===== src/rtl/uart_pkg.sv =====
// uart_pkg: shared constants for the UART arbiter and dispatcher blocks.
package uart_pkg;
  localparam int BYTE_W = 8;
  localparam logic [1:0] ST_ARB = 2'd0;
  localparam logic [1:0] ST_ISSUE = 2'd1;
  localparam logic [1:0] ST_WAIT_BUSY = 2'd2;
  localparam logic [1:0] ST_WAIT_DONE = 2'd3;
  typedef logic [BYTE_W-1:0] byte_t;
  function automatic int owner_w(input int n);
    return n > 1 ? $clog2(n) : 1;
  endfunction
endpackage


===== src/rtl/uart_tx_arb_if.sv =====
// uart_tx_arb_if: requester-side and serializer-side signals of the UART TX arbiter.
interface uart_tx_arb_if import uart_pkg::*; #(parameter int NUM_REQ = 4);
  logic [NUM_REQ-1:0] i_ReqValid;
  logic [BYTE_W*NUM_REQ-1:0] i_ReqByte;
  logic [NUM_REQ-1:0] i_ReqLast;
  logic [NUM_REQ-1:0] o_ReqReady;
  logic o_TxValid;
  logic [BYTE_W-1:0] o_TxByte;
  logic i_TxDone;
  logic o_Busy;
  logic [owner_w(NUM_REQ)-1:0] o_Owner;
  logic o_LockTimeout;
  modport master (
    input i_ReqValid, i_ReqByte, i_ReqLast, i_TxDone,
    output o_ReqReady, o_TxValid, o_TxByte, o_Busy, o_Owner, o_LockTimeout
  );
  modport slave (
    output i_ReqValid, i_ReqByte, i_ReqLast, i_TxDone,
    input o_ReqReady, o_TxValid, o_TxByte, o_Busy, o_Owner, o_LockTimeout
  );
endinterface


===== src/rtl/rr_pick.sv =====
// rr_pick: combinational rotate-priority picker, first set request at or after ptr.
module rr_pick import uart_pkg::*; #(
  parameter int N = 4,
  localparam int IW = owner_w(N)
) (
  input logic [N-1:0] req,
  input logic [IW-1:0] ptr,
  output logic found,
  output logic [IW-1:0] idx
);
  function automatic logic [IW-1:0] slot(input logic [IW-1:0] p, input int i);
    return IW'((int'(p) + i) % N);
  endfunction
  // scanned farthest-first so the nearest hit to ptr is the one that sticks
  always_comb begin
    found = 1'b0;
    idx = '0;
    for (int i = N - 1; i >= 0; i--)
      if (req[slot(ptr, i)]) begin
        found = 1'b1;
        idx = slot(ptr, i);
      end
  end
endmodule


===== src/rtl/uart_tx_arb.sv =====
// uart_tx_arb: round-robin arbiter sharing one uart_tx serializer among NUM_REQ byte
// producers, with an optional per-message lock and a stall timeout on that lock.
module uart_tx_arb import uart_pkg::*; #(
  parameter int NUM_REQ = 4,
  parameter int LOCK_TIMEOUT = 1024
) (
  input logic i_SysClock,
  input logic i_Reset,
  uart_tx_arb_if.master bus
);
  localparam int OW = owner_w(NUM_REQ);
  localparam int CW = LOCK_TIMEOUT > 1 ? $clog2(LOCK_TIMEOUT) : 1;
  logic [1:0] state;
  logic [OW-1:0] rr_ptr, owner, pick_idx, cand, nxt;
  logic lock, pick_found, cand_ok, grant, stall, lock_to;
  logic [CW-1:0] lock_cnt;
  byte_t tx_byte;
  logic [NUM_REQ-1:0][BYTE_W-1:0] bytes;
  rr_pick #(.N(NUM_REQ)) u_pick (
    .req(bus.i_ReqValid),
    .ptr(rr_ptr),
    .found(pick_found),
    .idx(pick_idx)
  );
  assign bytes = bus.i_ReqByte;
  assign cand = lock ? owner : pick_idx;
  assign cand_ok = lock ? bus.i_ReqValid[owner] : pick_found;
  assign grant = state == ST_ARB && bus.i_TxDone && cand_ok;
  assign stall = state == ST_ARB && lock && !bus.i_ReqValid[owner] && LOCK_TIMEOUT != 0;
  assign nxt = owner == OW'(NUM_REQ - 1) ? '0 : owner + 1'b1;
  assign bus.o_ReqReady = grant ? NUM_REQ'(1) << cand : '0;
  assign bus.o_TxValid = state == ST_ISSUE;
  assign bus.o_TxByte = tx_byte;
  assign bus.o_Busy = state != ST_ARB;
  assign bus.o_Owner = owner;
  assign bus.o_LockTimeout = lock_to;
  // tx_byte is only written in ARB, so it stays put for the whole serializer frame
  always_ff @(posedge i_SysClock) begin
    if (i_Reset) begin
      state <= ST_ARB;
      rr_ptr <= '0;
      owner <= '0;
      lock <= 1'b0;
      tx_byte <= '0;
      lock_cnt <= '0;
      lock_to <= 1'b0;
    end else begin
      lock_to <= 1'b0;
      case (state)
        ST_ARB:
          if (grant) begin
            tx_byte <= bytes[cand];
            owner <= cand;
            lock <= ~bus.i_ReqLast[cand];
            lock_cnt <= '0;
            state <= ST_ISSUE;
          end else if (stall) begin
            if (lock_cnt == CW'(LOCK_TIMEOUT - 1)) begin
              lock <= 1'b0;
              rr_ptr <= nxt;
              lock_cnt <= '0;
              lock_to <= 1'b1;
            end else
              lock_cnt <= lock_cnt + 1'b1;
          end
        ST_ISSUE: state <= ST_WAIT_BUSY;
        ST_WAIT_BUSY: state <= bus.i_TxDone ? ST_WAIT_BUSY : ST_WAIT_DONE;
        default:
          if (bus.i_TxDone) begin
            state <= ST_ARB;
            rr_ptr <= lock ? rr_ptr : nxt;
          end
      endcase
    end
  end
endmodule


===== src/flat_wrapper.sv =====
// flat-port wrapper written by rule: the top's interface ports become plain ports
module uart_tx_arb_flat import uart_pkg::*;
#(
  parameter int NUM_REQ = 4,
  parameter int LOCK_TIMEOUT = 1024
)
  (i_SysClock, i_Reset, bus_i_ReqValid, bus_i_ReqByte, bus_i_ReqLast, bus_i_TxDone, bus_o_ReqReady, bus_o_TxValid, bus_o_TxByte, bus_o_Busy, bus_o_Owner, bus_o_LockTimeout);
  uart_tx_arb_if #(.NUM_REQ(NUM_REQ)) bus_i ();
  input logic i_SysClock;
  input logic i_Reset;
  input wire logic [$bits(bus_i.i_ReqValid)-1:0] bus_i_ReqValid;
  input wire logic [$bits(bus_i.i_ReqByte)-1:0] bus_i_ReqByte;
  input wire logic [$bits(bus_i.i_ReqLast)-1:0] bus_i_ReqLast;
  input wire logic [$bits(bus_i.i_TxDone)-1:0] bus_i_TxDone;
  output wire logic [$bits(bus_i.o_ReqReady)-1:0] bus_o_ReqReady;
  output wire logic [$bits(bus_i.o_TxValid)-1:0] bus_o_TxValid;
  output wire logic [$bits(bus_i.o_TxByte)-1:0] bus_o_TxByte;
  output wire logic [$bits(bus_i.o_Busy)-1:0] bus_o_Busy;
  output wire logic [$bits(bus_i.o_Owner)-1:0] bus_o_Owner;
  output wire logic [$bits(bus_i.o_LockTimeout)-1:0] bus_o_LockTimeout;
  assign bus_i.i_ReqValid = bus_i_ReqValid;
  assign bus_i.i_ReqByte = bus_i_ReqByte;
  assign bus_i.i_ReqLast = bus_i_ReqLast;
  assign bus_i.i_TxDone = bus_i_TxDone;
  assign bus_o_ReqReady = bus_i.o_ReqReady;
  assign bus_o_TxValid = bus_i.o_TxValid;
  assign bus_o_TxByte = bus_i.o_TxByte;
  assign bus_o_Busy = bus_i.o_Busy;
  assign bus_o_Owner = bus_i.o_Owner;
  assign bus_o_LockTimeout = bus_i.o_LockTimeout;
  uart_tx_arb #(.NUM_REQ(NUM_REQ), .LOCK_TIMEOUT(LOCK_TIMEOUT)) u_core (.i_SysClock(i_SysClock), .i_Reset(i_Reset), .bus(bus_i));
endmodule

===== config.mk =====
export PLATFORM = ihp-sg13g2
export DESIGN_NAME = uart_tx_arb_flat
export DESIGN_NICKNAME = d
export VERILOG_FILES = /design/src/rtl/uart_pkg.sv /design/src/rtl/uart_tx_arb_if.sv /design/src/rtl/rr_pick.sv /design/src/rtl/uart_tx_arb.sv /design/src/flat_wrapper.sv
export SDC_FILE = /design/constraint.sdc
export NUM_CORES = 1
export LEC_CHECK = 0
export BUFFER_PORTS_ARGS = -buffer_cell sg13g2_buf_4
export CAP_MARGIN = 30
export CORE_MARGIN = 25
export CORE_UTILIZATION = 25
export DETAILED_ROUTE_END_ITERATION = 12
export SLEW_MARGIN = 15
export SYNTH_ARGS = -nofsm -noshare
export SYNTH_HDL_FRONTEND = slang
export SYNTH_HIERARCHICAL = 1
export SYNTH_SLANG_ARGS = --single-unit

===== constraint.sdc =====
create_clock -name i_SysClock -period 1.51 [get_ports i_SysClock]
set_clock_uncertainty 0.1 [all_clocks]
set_input_delay 0.151 -clock i_SysClock [delete_from_list [all_inputs] [get_ports i_SysClock]]
set_output_delay 0.151 -clock i_SysClock [all_outputs]
set_load 0.02 [all_outputs]

===== ihp-sg13g2_excerpts/config.mk =====
# Excerpt of ihp-sg13g2/config.mk
# The design's config.mk overrides what is set with ?=.
export DONT_USE_CELLS += \
sg13g2_lgcp_1 \
sg13g2_sighold \
sg13g2_slgcp_1 \
sg13g2_dfrbp_2
export IO_PLACER_V ?= Metal2
export IO_PLACER_H ?= Metal3
export MIN_ROUTING_LAYER    ?= Metal2
export MAX_ROUTING_LAYER    ?= Metal5

===== ihp-sg13g2_excerpts/tech.lef =====
# Excerpt of ihp-sg13g2/lef/sg13g2_tech.lef
LAYER Metal2
  TYPE ROUTING ;
  DIRECTION VERTICAL ;
  PITCH 0.48 ;
  WIDTH 0.20 ;
END Metal2
LAYER Metal3
  TYPE ROUTING ;
  DIRECTION HORIZONTAL ;
  PITCH 0.42 ;
  WIDTH 0.20 ;
END Metal3
LAYER Metal4
  TYPE ROUTING ;
  DIRECTION VERTICAL ;
  PITCH 0.48 ;
  WIDTH 0.20 ;
END Metal4
LAYER Metal5
  TYPE ROUTING ;
  DIRECTION HORIZONTAL ;
  PITCH 0.42 ;
  WIDTH 0.20 ;
END Metal5
# Excerpt of ihp-sg13g2/lef/sg13g2_stdcell.lef
SITE CoreSite
  CLASS CORE ;
  SIZE 0.48 BY 3.78 ;
END CoreSite

===== ihp-sg13g2_excerpts/setRC.tcl =====
# Excerpt of ihp-sg13g2/setRC.tcl
# Resistance in kohm and capacitance in pF, per um of wire. Final timing uses extracted values instead.
set_layer_rc -layer Metal2 -resistance 2.53519E-03 -capacitance 1.69121E-04
set_layer_rc -layer Metal3 -resistance 1.54329E-03 -capacitance 1.82832E-04
set_layer_rc -layer Metal4 -resistance 6.31424E-04 -capacitance 1.66454E-04
set_layer_rc -layer Metal5 -resistance 6.84051E-04 -capacitance 8.57431E-05
set_wire_rc -signal -resistance 2.07259E-03 -capacitance 1.73072E-04
set_wire_rc -clock -resistance 2.48603E-03 -capacitance 1.44812E-04

===== ihp-sg13g2_excerpts/cells.lib =====
/* Excerpt of the cell library that the flow read, with its values unchanged. It holds, for a
   selection of cell families, the type with the most instances after synthesis (run 1). It also
   covers part of the worst setup path after layout (run 1). Delay tables are given for some arcs of
   that path, cut to the rows and columns near its slews and loads. The other tables are samples,
   cut to their first index points. Other cells, attributes and tables are omitted. */
/* ihp-sg13g2/lib/sg13g2_stdcell_typ_1p20V_25C.lib */
library (sg13g2_stdcell_typ_1p20V_25C) {
  delay_model : table_lookup;
  capacitive_load_unit (1,pf);
  leakage_power_unit : "1pW";
  time_unit : "1ns";
  voltage_unit : "1V";
  input_threshold_pct_fall : 50;
  input_threshold_pct_rise : 50;
  nom_temperature : 25;
  nom_voltage : 1.2;
  output_threshold_pct_fall : 50;
  output_threshold_pct_rise : 50;
  slew_lower_threshold_pct_fall : 20;
  slew_lower_threshold_pct_rise : 20;
  slew_upper_threshold_pct_fall : 80;
  slew_upper_threshold_pct_rise : 80;
  operating_conditions (sg13g2_stdcell_typ_1p20V_25C) {
    process : 1;
    temperature : 25;
    voltage : 1.2;
  }
  power_lut_template (POWER_7x7ds1) {
    variable_1 : input_transition_time;
    variable_2 : total_output_net_capacitance;
  }
  lu_table_template (TIMING_DELAY_7x7ds1) {
    variable_1 : input_net_transition;
    variable_2 : total_output_net_capacitance;
  }
  power_lut_template (passive_POWER_7x1ds1) {
    variable_1 : input_transition_time;
  }
  cell (sg13g2_a21oi_1) {
    area : 9.072;
    cell_leakage_power : 114.477;
    pin (Y) {
      direction : "output";
      function : "!((A1*A2)+B1)";
      internal_power () {
        related_pin : "B1";
        rise_power (POWER_7x7ds1) {
          index_1 ("0.0186, 0.0966, 0.174");
          index_2 ("0.001, 0.0234");
          values ( \
            "0.00220478, 0.00264468", \
            "0.00214634, 0.00240001", \
            "0.00229774, 0.00232475" \
          );
        }
      }
    }
    pin (A1) {
      direction : "input";
      capacitance : 0.00301392;
      rise_capacitance : 0.00298592;
      fall_capacitance : 0.00304192;
    }
    pin (A2) {
      direction : "input";
      capacitance : 0.00304949;
      rise_capacitance : 0.00309582;
      fall_capacitance : 0.00300316;
    }
    pin (B1) {
      direction : "input";
      capacitance : 0.00287829;
      rise_capacitance : 0.0029488;
      fall_capacitance : 0.00280779;
    }
  }
  cell (sg13g2_buf_8) {
    area : 23.5872;
    pin (X) {
      direction : "output";
      function : "A";
      timing () {
        related_pin : "A";
        timing_sense : positive_unate;
        timing_type : combinational;
        cell_rise (TIMING_DELAY_7x7ds1) {
          index_1 ("0.0186, 0.0966, 0.174");
          index_2 ("0.001, 0.1872");
          values ( \
            "0.0558704, 0.128711", \
            "0.0936785, 0.167695", \
            "0.118276, 0.194256" \
          );
        }
      }
    }
    pin (A) {
      direction : "input";
      capacitance : 0.00856578;
      rise_capacitance : 0.00870885;
      fall_capacitance : 0.00842272;
    }
  }
  cell (sg13g2_dfrbpq_1) {
    area : 48.9888;
    cell_leakage_power : 510.516;
    pin (Q) {
      direction : "output";
      function : "IQ";
    }
    pin (CLK) {
      direction : "input";
      capacitance : 0.00276968;
      rise_capacitance : 0.00296935;
      fall_capacitance : 0.00253673;
      internal_power () {
        rise_power (passive_POWER_7x1ds1) {
          index_1 ("0.0186, 0.0966");
          values ( \
            "0.0110468, 0.0106605" \
          );
        }
      }
    }
    pin (D) {
      direction : "input";
      capacitance : 0.00141962;
      rise_capacitance : 0.00140953;
      fall_capacitance : 0.00142972;
    }
    pin (RESET_B) {
      direction : "input";
      capacitance : 0.00508666;
      rise_capacitance : 0.00509659;
      fall_capacitance : 0.00507838;
    }
    ff (IQ,IQN) {
      clear : "RESET_B'";
      clocked_on : "CLK";
      next_state : "D";
    }
  }
  cell (sg13g2_inv_1) {
    area : 5.4432;
    pin (Y) {
      direction : "output";
      function : "!(A)";
      timing () {
        related_pin : "A";
        timing_sense : negative_unate;
        timing_type : combinational;
        cell_fall (TIMING_DELAY_7x7ds1) {
          index_1 ("0.0966, 0.174");
          index_2 ("0.001, 0.0234");
          values ( \
            "0.0396842, 0.11785", \
            "0.0504068, 0.151895" \
          );
        }
      }
    }
    pin (A) {
      direction : "input";
      capacitance : 0.00286745;
      rise_capacitance : 0.0029192;
      fall_capacitance : 0.00281571;
    }
  }
  cell (sg13g2_nand2b_1) {
    area : 9.072;
    cell_leakage_power : 128.618;
    pin (Y) {
      direction : "output";
      function : "!(!A_N*B)";
    }
    pin (A_N) {
      direction : "input";
      capacitance : 0.00224218;
      rise_capacitance : 0.0022721;
      fall_capacitance : 0.00221226;
    }
    pin (B) {
      direction : "input";
      capacitance : 0.00302537;
      rise_capacitance : 0.00314371;
      fall_capacitance : 0.00290704;
    }
  }
  cell (sg13g2_nand3b_1) {
    area : 12.7008;
    pin (Y) {
      direction : "output";
      function : "!(!A_N*B*C)";
      timing () {
        related_pin : "B";
        timing_sense : negative_unate;
        timing_type : combinational;
        cell_rise (TIMING_DELAY_7x7ds1) {
          index_1 ("0.0186, 0.0966");
          index_2 ("0.001, 0.0234, 0.039");
          values ( \
            "0.0291764, 0.0932452, 0.136665", \
            "0.0570372, 0.136611, 0.18119" \
          );
        }
      }
    }
    pin (A_N) {
      direction : "input";
      capacitance : 0.00222256;
      rise_capacitance : 0.00225252;
      fall_capacitance : 0.00219259;
    }
    pin (B) {
      direction : "input";
      capacitance : 0.00297309;
      rise_capacitance : 0.00307879;
      fall_capacitance : 0.00286738;
    }
    pin (C) {
      direction : "input";
      capacitance : 0.00298984;
      rise_capacitance : 0.00311115;
      fall_capacitance : 0.00286853;
    }
  }
  cell (sg13g2_nor2b_2) {
    area : 12.7008;
    pin (Y) {
      direction : "output";
      function : "!(A+!B_N)";
      timing () {
        related_pin : "B_N";
        timing_sense : positive_unate;
        timing_type : combinational;
        cell_rise (TIMING_DELAY_7x7ds1) {
          index_1 ("0.0186, 0.0966");
          index_2 ("0.001, 0.0468, 0.078");
          values ( \
            "0.0785573, 0.213982, 0.30378", \
            "0.116584, 0.252127, 0.34221" \
          );
        }
      }
    }
    pin (A) {
      direction : "input";
      capacitance : 0.00567165;
      rise_capacitance : 0.00582798;
      fall_capacitance : 0.00551533;
    }
    pin (B_N) {
      direction : "input";
      capacitance : 0.00268047;
      rise_capacitance : 0.00272502;
      fall_capacitance : 0.00263592;
    }
  }
  cell (sg13g2_o21ai_1) {
    area : 9.072;
    pin (Y) {
      direction : "output";
      function : "!((A1+A2)*B1)";
      timing () {
        related_pin : "A2";
        timing_sense : negative_unate;
        timing_type : combinational;
        cell_rise (TIMING_DELAY_7x7ds1) {
          index_1 ("0.0186, 0.0966");
          index_2 ("0.001, 0.0234");
          values ( \
            "0.0584838, 0.216364", \
            "0.0878974, 0.251992" \
          );
        }
      }
    }
    pin (A1) {
      direction : "input";
      capacitance : 0.00337155;
      rise_capacitance : 0.00346418;
      fall_capacitance : 0.00327892;
    }
    pin (A2) {
      direction : "input";
      capacitance : 0.0033406;
      rise_capacitance : 0.00352754;
      fall_capacitance : 0.00315366;
    }
    pin (B1) {
      direction : "input";
      capacitance : 0.00320963;
      rise_capacitance : 0.00329962;
      fall_capacitance : 0.00311964;
    }
  }
}

* Cells and area after synthesis (run 1), for the excerpt's cell types
** Instances and area
- dfrbpq_1 :: number 26, area 1273.7 um2
- a21oi_1 :: number 19, area 172.4 um2
- nand2b_1 :: number 14, area 127.0 um2
- o21ai_1 :: number 14, area 127.0 um2
- inv_1 :: number 8, area 43.5 um2
- buf_8 :: number 6, area 141.5 um2
- nand3b_1 :: number 2, area 25.4 um2
- nor2b_2 :: number 1, area 12.7 um2
- types not in the excerpt (28) :: number 89, area 1201.1 um2
- all cells :: number 179, area 3124.4 um2

* Worst setup path after layout (run 1), arc by arc
Extracted parasitics: loads include the wires, and delays are computed at the effective capacitance, not at the whole load.
** Launch
- Path kind :: reg2out
- Clock arrival at the launching flip-flop :: 0.1984 ns
** Arc by arc
- dfrbpq_2 :: timing arc CLK -> Q, edges rise -> fall, wire delay to the input 0.0000 ns, input transition 0.0534 ns, load capacitance 0.0171 pF, cell delay 0.2054 ns
- buf_8 :: timing arc A -> X, edges fall -> fall, wire delay to the input 0.0002 ns, input transition 0.0390 ns, load capacitance 0.0178 pF, cell delay 0.0787 ns
- nand3b_1 :: timing arc B -> Y, edges fall -> rise, wire delay to the input 0.0002 ns, input transition 0.0227 ns, load capacitance 0.0070 pF, cell delay 0.0480 ns
- o21ai_1 :: timing arc B1 -> Y, edges rise -> fall, wire delay to the input 0.0001 ns, input transition 0.0529 ns, load capacitance 0.0080 pF, cell delay 0.0718 ns
- a221oi_1 :: timing arc B1 -> Y, edges fall -> rise, wire delay to the input 0.0001 ns, input transition 0.0670 ns, load capacitance 0.0033 pF, cell delay 0.1327 ns
- inv_1 :: timing arc A -> Y, edges rise -> fall, wire delay to the input 0.0000 ns, input transition 0.1110 ns, load capacitance 0.0040 pF, cell delay 0.0528 ns
- o21ai_1 :: timing arc A2 -> Y, edges fall -> rise, wire delay to the input 0.0000 ns, input transition 0.0350 ns, load capacitance 0.0143 pF, cell delay 0.1590 ns
- buf_8 :: timing arc A -> X, edges rise -> rise, wire delay to the input 0.0002 ns, input transition 0.1727 ns, load capacitance 0.0331 pF, cell delay 0.1309 ns
- buf_8 :: timing arc A -> X, edges rise -> rise, wire delay to the input 0.0002 ns, input transition 0.0360 ns, load capacitance 0.0089 pF, cell delay 0.0674 ns
- nor2b_2 :: timing arc B_N -> Y, edges rise -> rise, wire delay to the input 0.0000 ns, input transition 0.0189 ns, load capacitance 0.0136 pF, cell delay 0.1158 ns
- buf_8 :: timing arc A -> X, edges rise -> rise, wire delay to the input 0.0002 ns, input transition 0.0790 ns, load capacitance 0.0241 pF, cell delay 0.0942 ns
** At the end point
- Arrival time :: 1.3568 ns
- Data required time :: 1.2590 ns
- Path slack :: -0.0978 ns

==> out/results.tsv, run 1 <==
stage	metric	value	unit
run_status	status	finished with violations	
run_status	failed_checks	negative setup slack	
cells_and_area	fin_nets	334	
floorplan	die_area	26200	µm²
synth	synth-seq-cells	26	
detailed_routing	wl_per_cell	24.0	µm
worst_hold_path	min-delay-start	bus_i_TxDone	
clock_network	clockBufferDepth	2	
setup_path	crit_path_top_delay_cell	dfrbpq_2	
grt	grt_busiest_layer	Metal2	
power	peakVddDrop	12.6	mV
floorplan	die_x	162	µm
sta	fin_setup_tns	-368	ps
clock_network	clock-sinks	26	
setup_path	crit_path_start	u_core/rr_ptr[1]	
clock_network	clk_latency	200	ps
grt	antenna_found_initial	0	
synth	ys_types	36	
sta	rsz0062_at_grt	yes	
clock_network	clk_pin_slew	50	ps
grt	grt_usage	3.66	%
setup_path	worstPathArrival	1360	ps
setup_path	cp-start-kind	flip-flop	
sta	drv_fanout	0	
clock_network	tritoncts	done	
floorplan	initial_utilization	25.7	%
placed_design	place_congestion	0.585	
grt	grt.overflow.total	0	
clock_network	root_buffer	buf_4	
cells_and_area	syn_to_final_growth	44.0	%
synth	yosysSeqAreaShare	40.8	%
synth	ys.flop_type	dfrbpq_1	
sta	relSlewSlack	91.2	%
setup_path	end_kind	primary output	
grt	metal4_usage	0	%
synth	yosysWarnings	5	
setup_path	max_stage_delay	210	ps
synth	avgSynthCellArea	17.5	µm²
setup_path	worstPathRequired	1260	ps
cells_and_area	n_antenna_cell	0	
grt	grt_pass1_vias	1589	
setup_path	path_common_cell	buf_8	
clock_network	numCtsBuffers	5	
setup_path	path_class	reg2out	
synth	synth-xor-area-share	2.32	%
floorplan	die_h	162	µm
setup_path	cp_max_fo	4	
placed_design	dp_hpwl	5720	µm
run	drv_cap	0	
grt	grt.metal2_usage	8.57	%
sta	setup_viol	7	
grt	grt_start_max_net_pins	9	
sta	max_freq	622	MHz
detailed_routing	firstDrtPassIters	4	
synth	synthCells	179	
synth	synthMuxAreaShare	14.1	%
detailed_routing	route.detailed.drc	0	
sta	layout_setup_ws	-97.8	ps
sta	tightestPinTransition	222	ps
setup_path	timing.rr.start	u_core/rr_ptr[1]	
synth	synth_compound_area_share	11.4	%
cells_and_area	final_cell_mix	buf_4, tiehi, dfrbpq_1	
detailed_routing	antenna_left	0	
synth	synth_comb_area_leader	simple AND/OR/NAND/NOR gates	
floorplan	io_pins	60	
clock_network	cts_max_level	2	
detailed_routing	routed_wl	6980	µm
grt	grt_pass1_wl	10600	µm
placed_design	dp_slack	31.8	ps
synth	synth-simple-area-share	24.0	%
power	p_leak	504	nW
detailed_routing	drtIter0Drc	73	
detailed_routing	viasPerCell	5.12	
grt	grt_use_metal3	6.30	%
cells_and_area	layout_commonest_cell	buf_4	
setup_path	cp_cell_sequence	buf_8 -> nand3b_1 -> o21ai_1 -> a221oi_1 -> inv_1 -> o21ai_1 -> buf_8 -> buf_8 -> nor2b_2 -> buf_8	
placed_design	portBuffers	59	
sta	finalCritPeriodShare	106	%
detailed_routing	vias	1490	
floorplan	rows	29	
worst_hold_path	hold_class	in2reg	
synth	synth_area	3120	µm²
floorplan	taps	0	
cells_and_area	utilization	37.0	%
sta	period_needed	1610	ps
power	power_density	362	nW/µm²
sta	drv_slew	0	
cells_and_area	layout-drive-gt1-share	34.7	%
floorplan	core_area	12200	µm²
sta	finalHoldViolCount	0	
registers in the layout, indices dropped and copies added, names as in the netlist:
register                  cells
u_core/state                  2
u_core/lock_cnt              10
u_core/rr_ptr                 2
u_core/bus.o_Owner            2
u_core/bus.o_LockTimeout      1
u_core/bus.o_TxByte           8
u_core/lock                   1
where the power goes:
part           switching, mW  internal [mW]
Clock                  0.153          0.127
Sequential            0.0160          0.969
Combinational          0.142          0.219
Total                  0.312           1.31
layout make-up:
cell class | count | area (µm²)
sequential | 26 | 1280
multi-input combinational | 134 | 1660
tie | 26 | 189
inverter | 8 | 43.5
timing repair buffer | 90 | 1250
clock inverter | 2 | 10.9
fill | 798 | 7650
clock buffer | 5 | 72.6
worst paths after layout:
path                                               end  slack (ps)  cells past startpoint
worst max-delay path                 bus_o_ReqReady[3]        -100                     10
worst min register to register  u_core/bus.o_TxByte[6]         210                      2
worst max register to register             u_core/lock         -30                     11
worst min-delay path                   u_core/state[0]          90                      3
kinds of logic (layout without fill, tap and decap cells):
logic type / Yosys count / in the layout
AO/OA/AOI/OAI: 37 / 37
XOR/XNOR: 5 / 5
buffers and inverters: 18 / 105
flip-flops: 26 / 26
multiplexers: 14 / 14
other: 1 / 26
AND/OR/NAND/NOR: 78 / 78
per-layer routing:
metal	part of all wire, %	routed length [µm]
Metal2	55	3830
Metal3	44	3070
Metal4	1.2	86
Metal5	0	0
through the flow:
step	total power, mW	area, µm²	hold slack, ps	instances
after floorplan	1.20	3310	185	204
after global placement	1.33	4180	194	273
after detailed placement	1.33	4180	198	273
after CTS	1.63	4400	79.9	288
after global routing	1.70	4500	86.9	291
final	1.63	4500	91.6	291
worst max-delay path: cells and delay by family, from the launching register on:
family                 cells  cell delay, ps
buffers and inverters      5             420
AO/OA/AOI/OAI              3             360
flip-flops                 1             210
AND/OR/NAND/NOR            2             170
Yosys cell counts (3+ instances only):
library cell,number,area share (%)
or3_1,5,2.0
buf_8,6,4.5
mux4_1,9,11
nor2b_1,6,1.7
nor2_1,13,3.0
a21oi_1,19,5.5
o21ai_1,14,4.1
nand2_1,14,3.3
xnor2_1,4,1.9
nand3_1,3,0.87
mux2_2,3,1.9
a221oi_1,3,1.4
nand2b_1,14,4.1
dfrbpq_1,26,41
inv_1,8,1.4
timing repair:
action,CTS,global route
resized for setup,11,13
pin swaps,2,3
setup buffers,9,3
hold endpoints to repair,3,0
setup endpoints to repair,4,14
hold buffers,1,0
Power figures use the tool's default switching activity.
==> inputs of run 2 (changes only) <==
- GPL_ROUTABILITY_DRIVEN: not set -> 0
- SETUP_SLACK_MARGIN: not set -> 0.5
- TNS_END_PERCENT: not set -> 20
==> run 2 against run 1 <==
Net effect:
- sequential share of layout area shrank 0.17 points
- the run still ends with negative setup slack unresolved
- global-route usage grew 0.10 points
- non-clock buffer count grew 3
- flip-flop and latch count is the same
- total power grew 0.74%
- maximum frequency grew 3.4%
- final cell count grew 1.4%
- hold slack is essentially flat
- design area grew 1.5%
- wire length grew 1.2%
- worst setup slack gained 53 ps
- core utilization grew 0.54 points
==> out/results.tsv, run 2 (synthesized netlist as in run 1, its figures left out) <==
stage	metric	value	unit
run_status	status	finished with violations	
run_status	failed_checks	negative setup slack	
sta	drv_fanout	0	
sta	finalHoldViolCount	0	
sta	relSlewSlack	90.0	%
floorplan	die_h	162	µm
sta	setup_viol	7	
setup_path	crit_end	u_core/bus.o_TxByte[1]	
placed_design	portBuffers	59	
sta	drv_slew	0	
detailed_routing	viasPerCell	5.24	
placed_design	dp_slack	48.2	ps
floorplan	rows	29	
floorplan	io_pins	60	
detailed_routing	vias	1546	
sta	fin_setup_tns	-250	ps
power	pwr-share-clk	17.5	%
setup_path	cp_max_fo	4	
setup_path	crit_path_start	u_core/rr_ptr[1]	
detailed_routing	wl_per_cell	23.9	µm
clock_network	cts_max_level	2	
run	drv_cap	0	
setup_path	timing.rr.start	u_core/rr_ptr[1]	
sta	whs	91.4	ps
detailed_routing	firstDrtPassIters	4	
clock_network	clk_latency	200	ps
setup_path	worstPathArrival	1530	ps
grt	antenna_found_initial	0	
placed_design	place_area	4160	µm²
power	sw_frac_of_total	19.1	%
power	seqPwrFrac	60.2	%
cells_and_area	final_cell_area	4570	µm²
sta	layout_setup_ws	-45.0	ps
clock_network	root_buffer	buf_4	
floorplan	core_area	12200	µm²
grt	grt.overflow.total	0	
power	p_leak	503	nW
clock_network	numCtsBuffers	5	
power	p_int	1.32	mW
sta	finalCritPeriodShare	103	%
clock_network	tritoncts	done	
power	p_total	1.64	mW
grt	grt_pass1_vias	1657	
cells_and_area	n_fill_cell	785	
cells_and_area	layout-drive-gt1-share	39.0	%
cells_and_area	n_antenna_cell	0	
sta	tightestPinTransition	251	ps
power	power_density	359	nW/µm²
setup_path	r2r_slack	-40	ps
clock_network	clock-sinks	26	
sta	period_needed	1550	ps
setup_path	reg2reg_to	u_core/bus.o_TxByte[1]	
setup_path	worstPathRequired	1480	ps
cells_and_area	fin_nets	337	
placed_design	dp_cells	269	
cells_and_area	fin_cells	295	
setup_path	cp-start-kind	flip-flop	
cells_and_area	final_cell_mix	buf_4, tiehi, buf_1	
clock_network	clk_pin_slew	50	ps
sta	rsz0062_at_grt	yes	
cells_and_area	utilization	37.6	%
detailed_routing	antenna_left	0	
clock_network	clockBufferDepth	2	
setup_path	path_class	reg2reg	
floorplan	die_x	162	µm
detailed_routing	route.detailed.drc	0	
worst_hold_path	hold_class	in2reg	
detailed_routing	drtIter0Drc	105	
floorplan	taps	0	
power	netSwitchingPower	0.313	mW
cells_and_area	syn_to_final_growth	46.1	%
cells_and_area	largest_reg_flops	10	
power	combPwrFrac	22.2	%
placed_design	dp_hpwl	5750	µm
power	peakVddDrop	3.11	mV
grt	grt_start_max_net_pins	9	
cells_and_area	layout_commonest_cell	buf_4	
detailed_routing	routed_wl	7060	µm
grt	grt_pass1_wl	10900	µm
grt	grt_usage	3.76	%
cells_and_area	regMostFlops	u_core/lock_cnt	
floorplan	initial_utilization	25.7	%
setup_path	rr_worst_depth	11	
setup_path	end_kind	flip-flop	
worst_hold_path	min-delay-start	bus_i_TxDone	
sta	max_freq	643	MHz
floorplan	die_area	26200	µm²
## run 2: changes by cell type in the layout (fill, tap and decap cells not counted), sizes merged
cell	change
buf	+4
## run 2: routing by layer
layer / track usage [%] / up-vias / share of wire, % / wire (µm)
Metal5: 0 / - / 0 / 0
Metal4: 0 / 0 / 0.55 / 39
Metal3: 6.10 / 10 / 44 / 3130
Metal2: 9.30 / 667 / 55 / 3890
Metal1: - / 869 / - / -
## run 2: timing repair
item | in CTS | in global routing
hold endpoints to repair | 2 | 0
setup buffers | 14 | 3
endpoints found under the setup margin | 30 | 30
resized for setup | 22 | 8
pin swaps | 12 | 11
hold buffers | 1 | 0
cloned | 0 | 0
## run 2: power groups by stage
stage | Combinational, mW | Clock [mW] | Sequential, mW
after floorplan | 0.200 | 0 | 1.01
after global routing | 0.394 | 0.327 | 0.989
after detailed placement | 0.320 | 0 | 1.00
after CTS | 0.359 | 0.300 | 0.988
after global placement | 0.318 | 0 | 1.00
final | 0.364 | 0.288 | 0.987
## run 2: worst max-delay path, cell delays in order (launching register included)
cell      delay [ps]
dfrbpq_2         210
nor2b_2          120
a21oi_2           40
a221oi_1         140
inv_1             60
o21ai_1          140
buf_8            120
buf_16            70
buf_4            110
mux4_1           220
nand2_1           40
a21oi_1           60
## run 2: worst min-delay path by stage
stage                                        end  slack (ps)  cells past startpoint
after global placement    u_core/bus.o_TxByte[6]         200                      2
after detailed placement  u_core/bus.o_TxByte[6]         200                      2
after global routing             u_core/state[0]          90                      3
final                            u_core/state[0]          90                      3
after CTS                        u_core/state[0]          80                      3
after floorplan               u_core/lock_cnt[8]         180                      2
## run 2: area by class of cell
| class | count | area (µm²) | share of cell area, % |
|---|---|---|---|
| Clock buffer | 6 | 79.8 | 1.75 |
| Tie cell | 26 | 189 | 4.13 |
| Clock inverter | 2 | 10.9 | 0.238 |
| Multi-Input combinational cell | 134 | 1690 | 37.0 |
| Inverter | 8 | 43.5 | 0.954 |
| Timing Repair Buffer | 93 | 1260 | 27.7 |
| Sequential cell | 26 | 1290 | 28.2 |
==> inputs of run 3 (changes only) <==
- clock period: 1.51 -> 1.75 ns (I/O delays scaled with it)
==> run 3 against run 2 <==
Net effect:
- the flow now finishes without violations
- clock power is 13% lower
- wire length is 0.58% higher
- combinational power is 14% lower
- final cell count is 2.4% lower
- core utilization is 0.78 points lower
- worst setup slack better by 230 ps
- register-to-register slack better by 240 ps
- critical path type is now reg2out
==> out/results.tsv, run 3 (synthesized netlist as in run 1, its figures left out) <==
stage	metric	value	unit
floorplan	taps	0	
floorplan	die_x	162	µm
cells_and_area	regMostFlops	u_core/lock_cnt	
sta	finalHoldViolCount	0	
cells_and_area	layout_commonest_cell	buf_4	
clock_network	cts_max_level	2	
grt	grt_pass1_wl	11100	µm
grt	grt_usage	3.82	%
setup_path	worstPathArrival	1290	ps
sta	finalCritPeriodShare	89.2	%
setup_path	rr_worst_depth	12	
power	p_leak	510	nW
sta	setup_viol	0	
setup_path	r2r_slack	200	ps
cells_and_area	n_antenna_cell	0	
placed_design	portBuffers	59	
detailed_routing	antenna_left	0	
cells_and_area	layout-drive-gt1-share	35.1	%
sta	fin_setup_tns	0	ps
sta	rsz0062_at_grt	yes	
detailed_routing	top_layer	Metal4	
placed_design	dp_hpwl	5790	µm
floorplan	die_h	162	µm
worst_hold_path	hold_end	u_core/state[1]	
clock_network	root_buffer	buf_4	
clock_network	numCtsBuffers	5	
run_status	status	finished clean	
detailed_routing	route.detailed.drc	0	
detailed_routing	routed_wl	7100	µm
clock_network	clock-sinks	26	
sta	period_needed	1560	ps
grt	grt.overflow.total	0	
cells_and_area	syn_to_final_growth	43.1	%
sta	relSlewSlack	90.8	%
setup_path	cp_max_fo	4	
setup_path	worstPathRequired	1470	ps
detailed_routing	wl_per_cell	24.7	µm
setup_path	cp-start-kind	flip-flop	
floorplan	rows	29	
cells_and_area	final_cell_mix	buf_4, tiehi, dfrbpq_1	
sta	tightestPinTransition	231	ps
detailed_routing	wl_metal4	70	µm
power	peakVddDrop	2.94	mV
grt	grt_pass1_vias	1633	
power	power_density	317	nW/µm²
power	p_total	1.42	mW
detailed_routing	firstDrtPassIters	4	
clock_network	clockBufferDepth	2	
sta	drv_slew	0	
floorplan	die_area	26200	µm²
grt	antenna_found_initial	0	
setup_path	path_class	reg2out	
worst_hold_path	hold_path_depth	3	
setup_path	timing.rr.start	u_core/rr_ptr[1]	
floorplan	core_area	12200	µm²
cells_and_area	largest_reg_flops	10	
detailed_routing	drtIter0Drc	49	
setup_path	end_kind	primary output	
setup_path	reg2reg_to	u_core/bus.o_TxByte[7]	
sta	max_freq	641	MHz
sta	drv_fanout	0	
clock_network	tritoncts	done	
detailed_routing	wl_metal3	3180	µm
clock_network	hold_buffers	0	
worst_hold_path	min-delay-start	i_Reset	
detailed_routing	vias	1498	
grt	grt_start_max_net_pins	9	
cells_and_area	fin_nets	330	
worst_hold_path	hold_class	in2reg	
floorplan	initial_utilization	25.7	%
floorplan	io_pins	60	
detailed_routing	wl_metal2	3860	µm
clock_network	clk_pin_slew	50	ps
run	drv_cap	0	
detailed_routing	viasPerCell	5.20	
clock_network	clk_latency	200	ps
[run 3: per-layer routing]
layer / vias to the layer above / global-route usage, %
Metal5: - / 0
Metal4: 0 / 0.0521
Metal3: 18 / 6.15
Metal2: 628 / 9.44
Metal1: 852 / -
[run 3: power breakdown]
part | switching (mW) | internal [mW]
clock network | 0.136 | 0.116
logic | 0.123 | 0.190
registers | 0.0155 | 0.836
[run 3: layout make-up]
class	count	area, µm²
fillers	783	7680
multi-input cells	134	1650
flip-flops and latches	26	1280
repair buffers	86	1220
tie cells	26	189
clock buffers	6	79.8
inverters	8	43.5
clock inverters	2	10.9
[run 3: worst max path at each step]
stage	cells past startpoint	endpoint	startpoint
final	10	bus_o_ReqReady[2]	u_core/rr_ptr[1]
after global routing	10	bus_o_ReqReady[2]	u_core/rr_ptr[1]
after CTS	10	bus_o_ReqReady[2]	u_core/rr_ptr[1]
after detailed placement	9	bus_o_ReqReady[2]	u_core/rr_ptr[1]
after global placement	10	bus_o_ReqReady[2]	bus_i_ReqValid[3]
after floorplan	10	u_core/bus.o_TxByte[3]	u_core/rr_ptr[1]
[run 3: critical path, cell delays in order, from the launching register on]
cell and delay (ps):
dfrbpq_2 200, buf_2 80, nand3b_1 50, o21ai_1 50
a221oi_1 150, inv_1 60, o21ai_1 140, buf_2 140
nand2_2 60, nor2_2 50, buf_4 110
[run 3: timing repair]
| action | 4_1_cts | 5_1_grt |
|---|---|---|
| endpoints found under the setup margin | 27 | 28 |
| gates resized for setup | 7 | 7 |
| setup buffers | 15 | 0 |
| pin swaps | 3 | 1 |
[run 3: per-stage QoR]
stage               utilization [%]  setup WS (ps)  hold slack, ps  area [µm²]  cells
floorplan                         -            374             185        3330    204
global placement               33.8            207             198        4110    265
detailed placement             33.8            176             202        4110    265
CTS                            36.3            194            98.5        4420    288
global route                   36.8           58.6            98.1        4470    288
finish                         36.8            190             102        4470    288
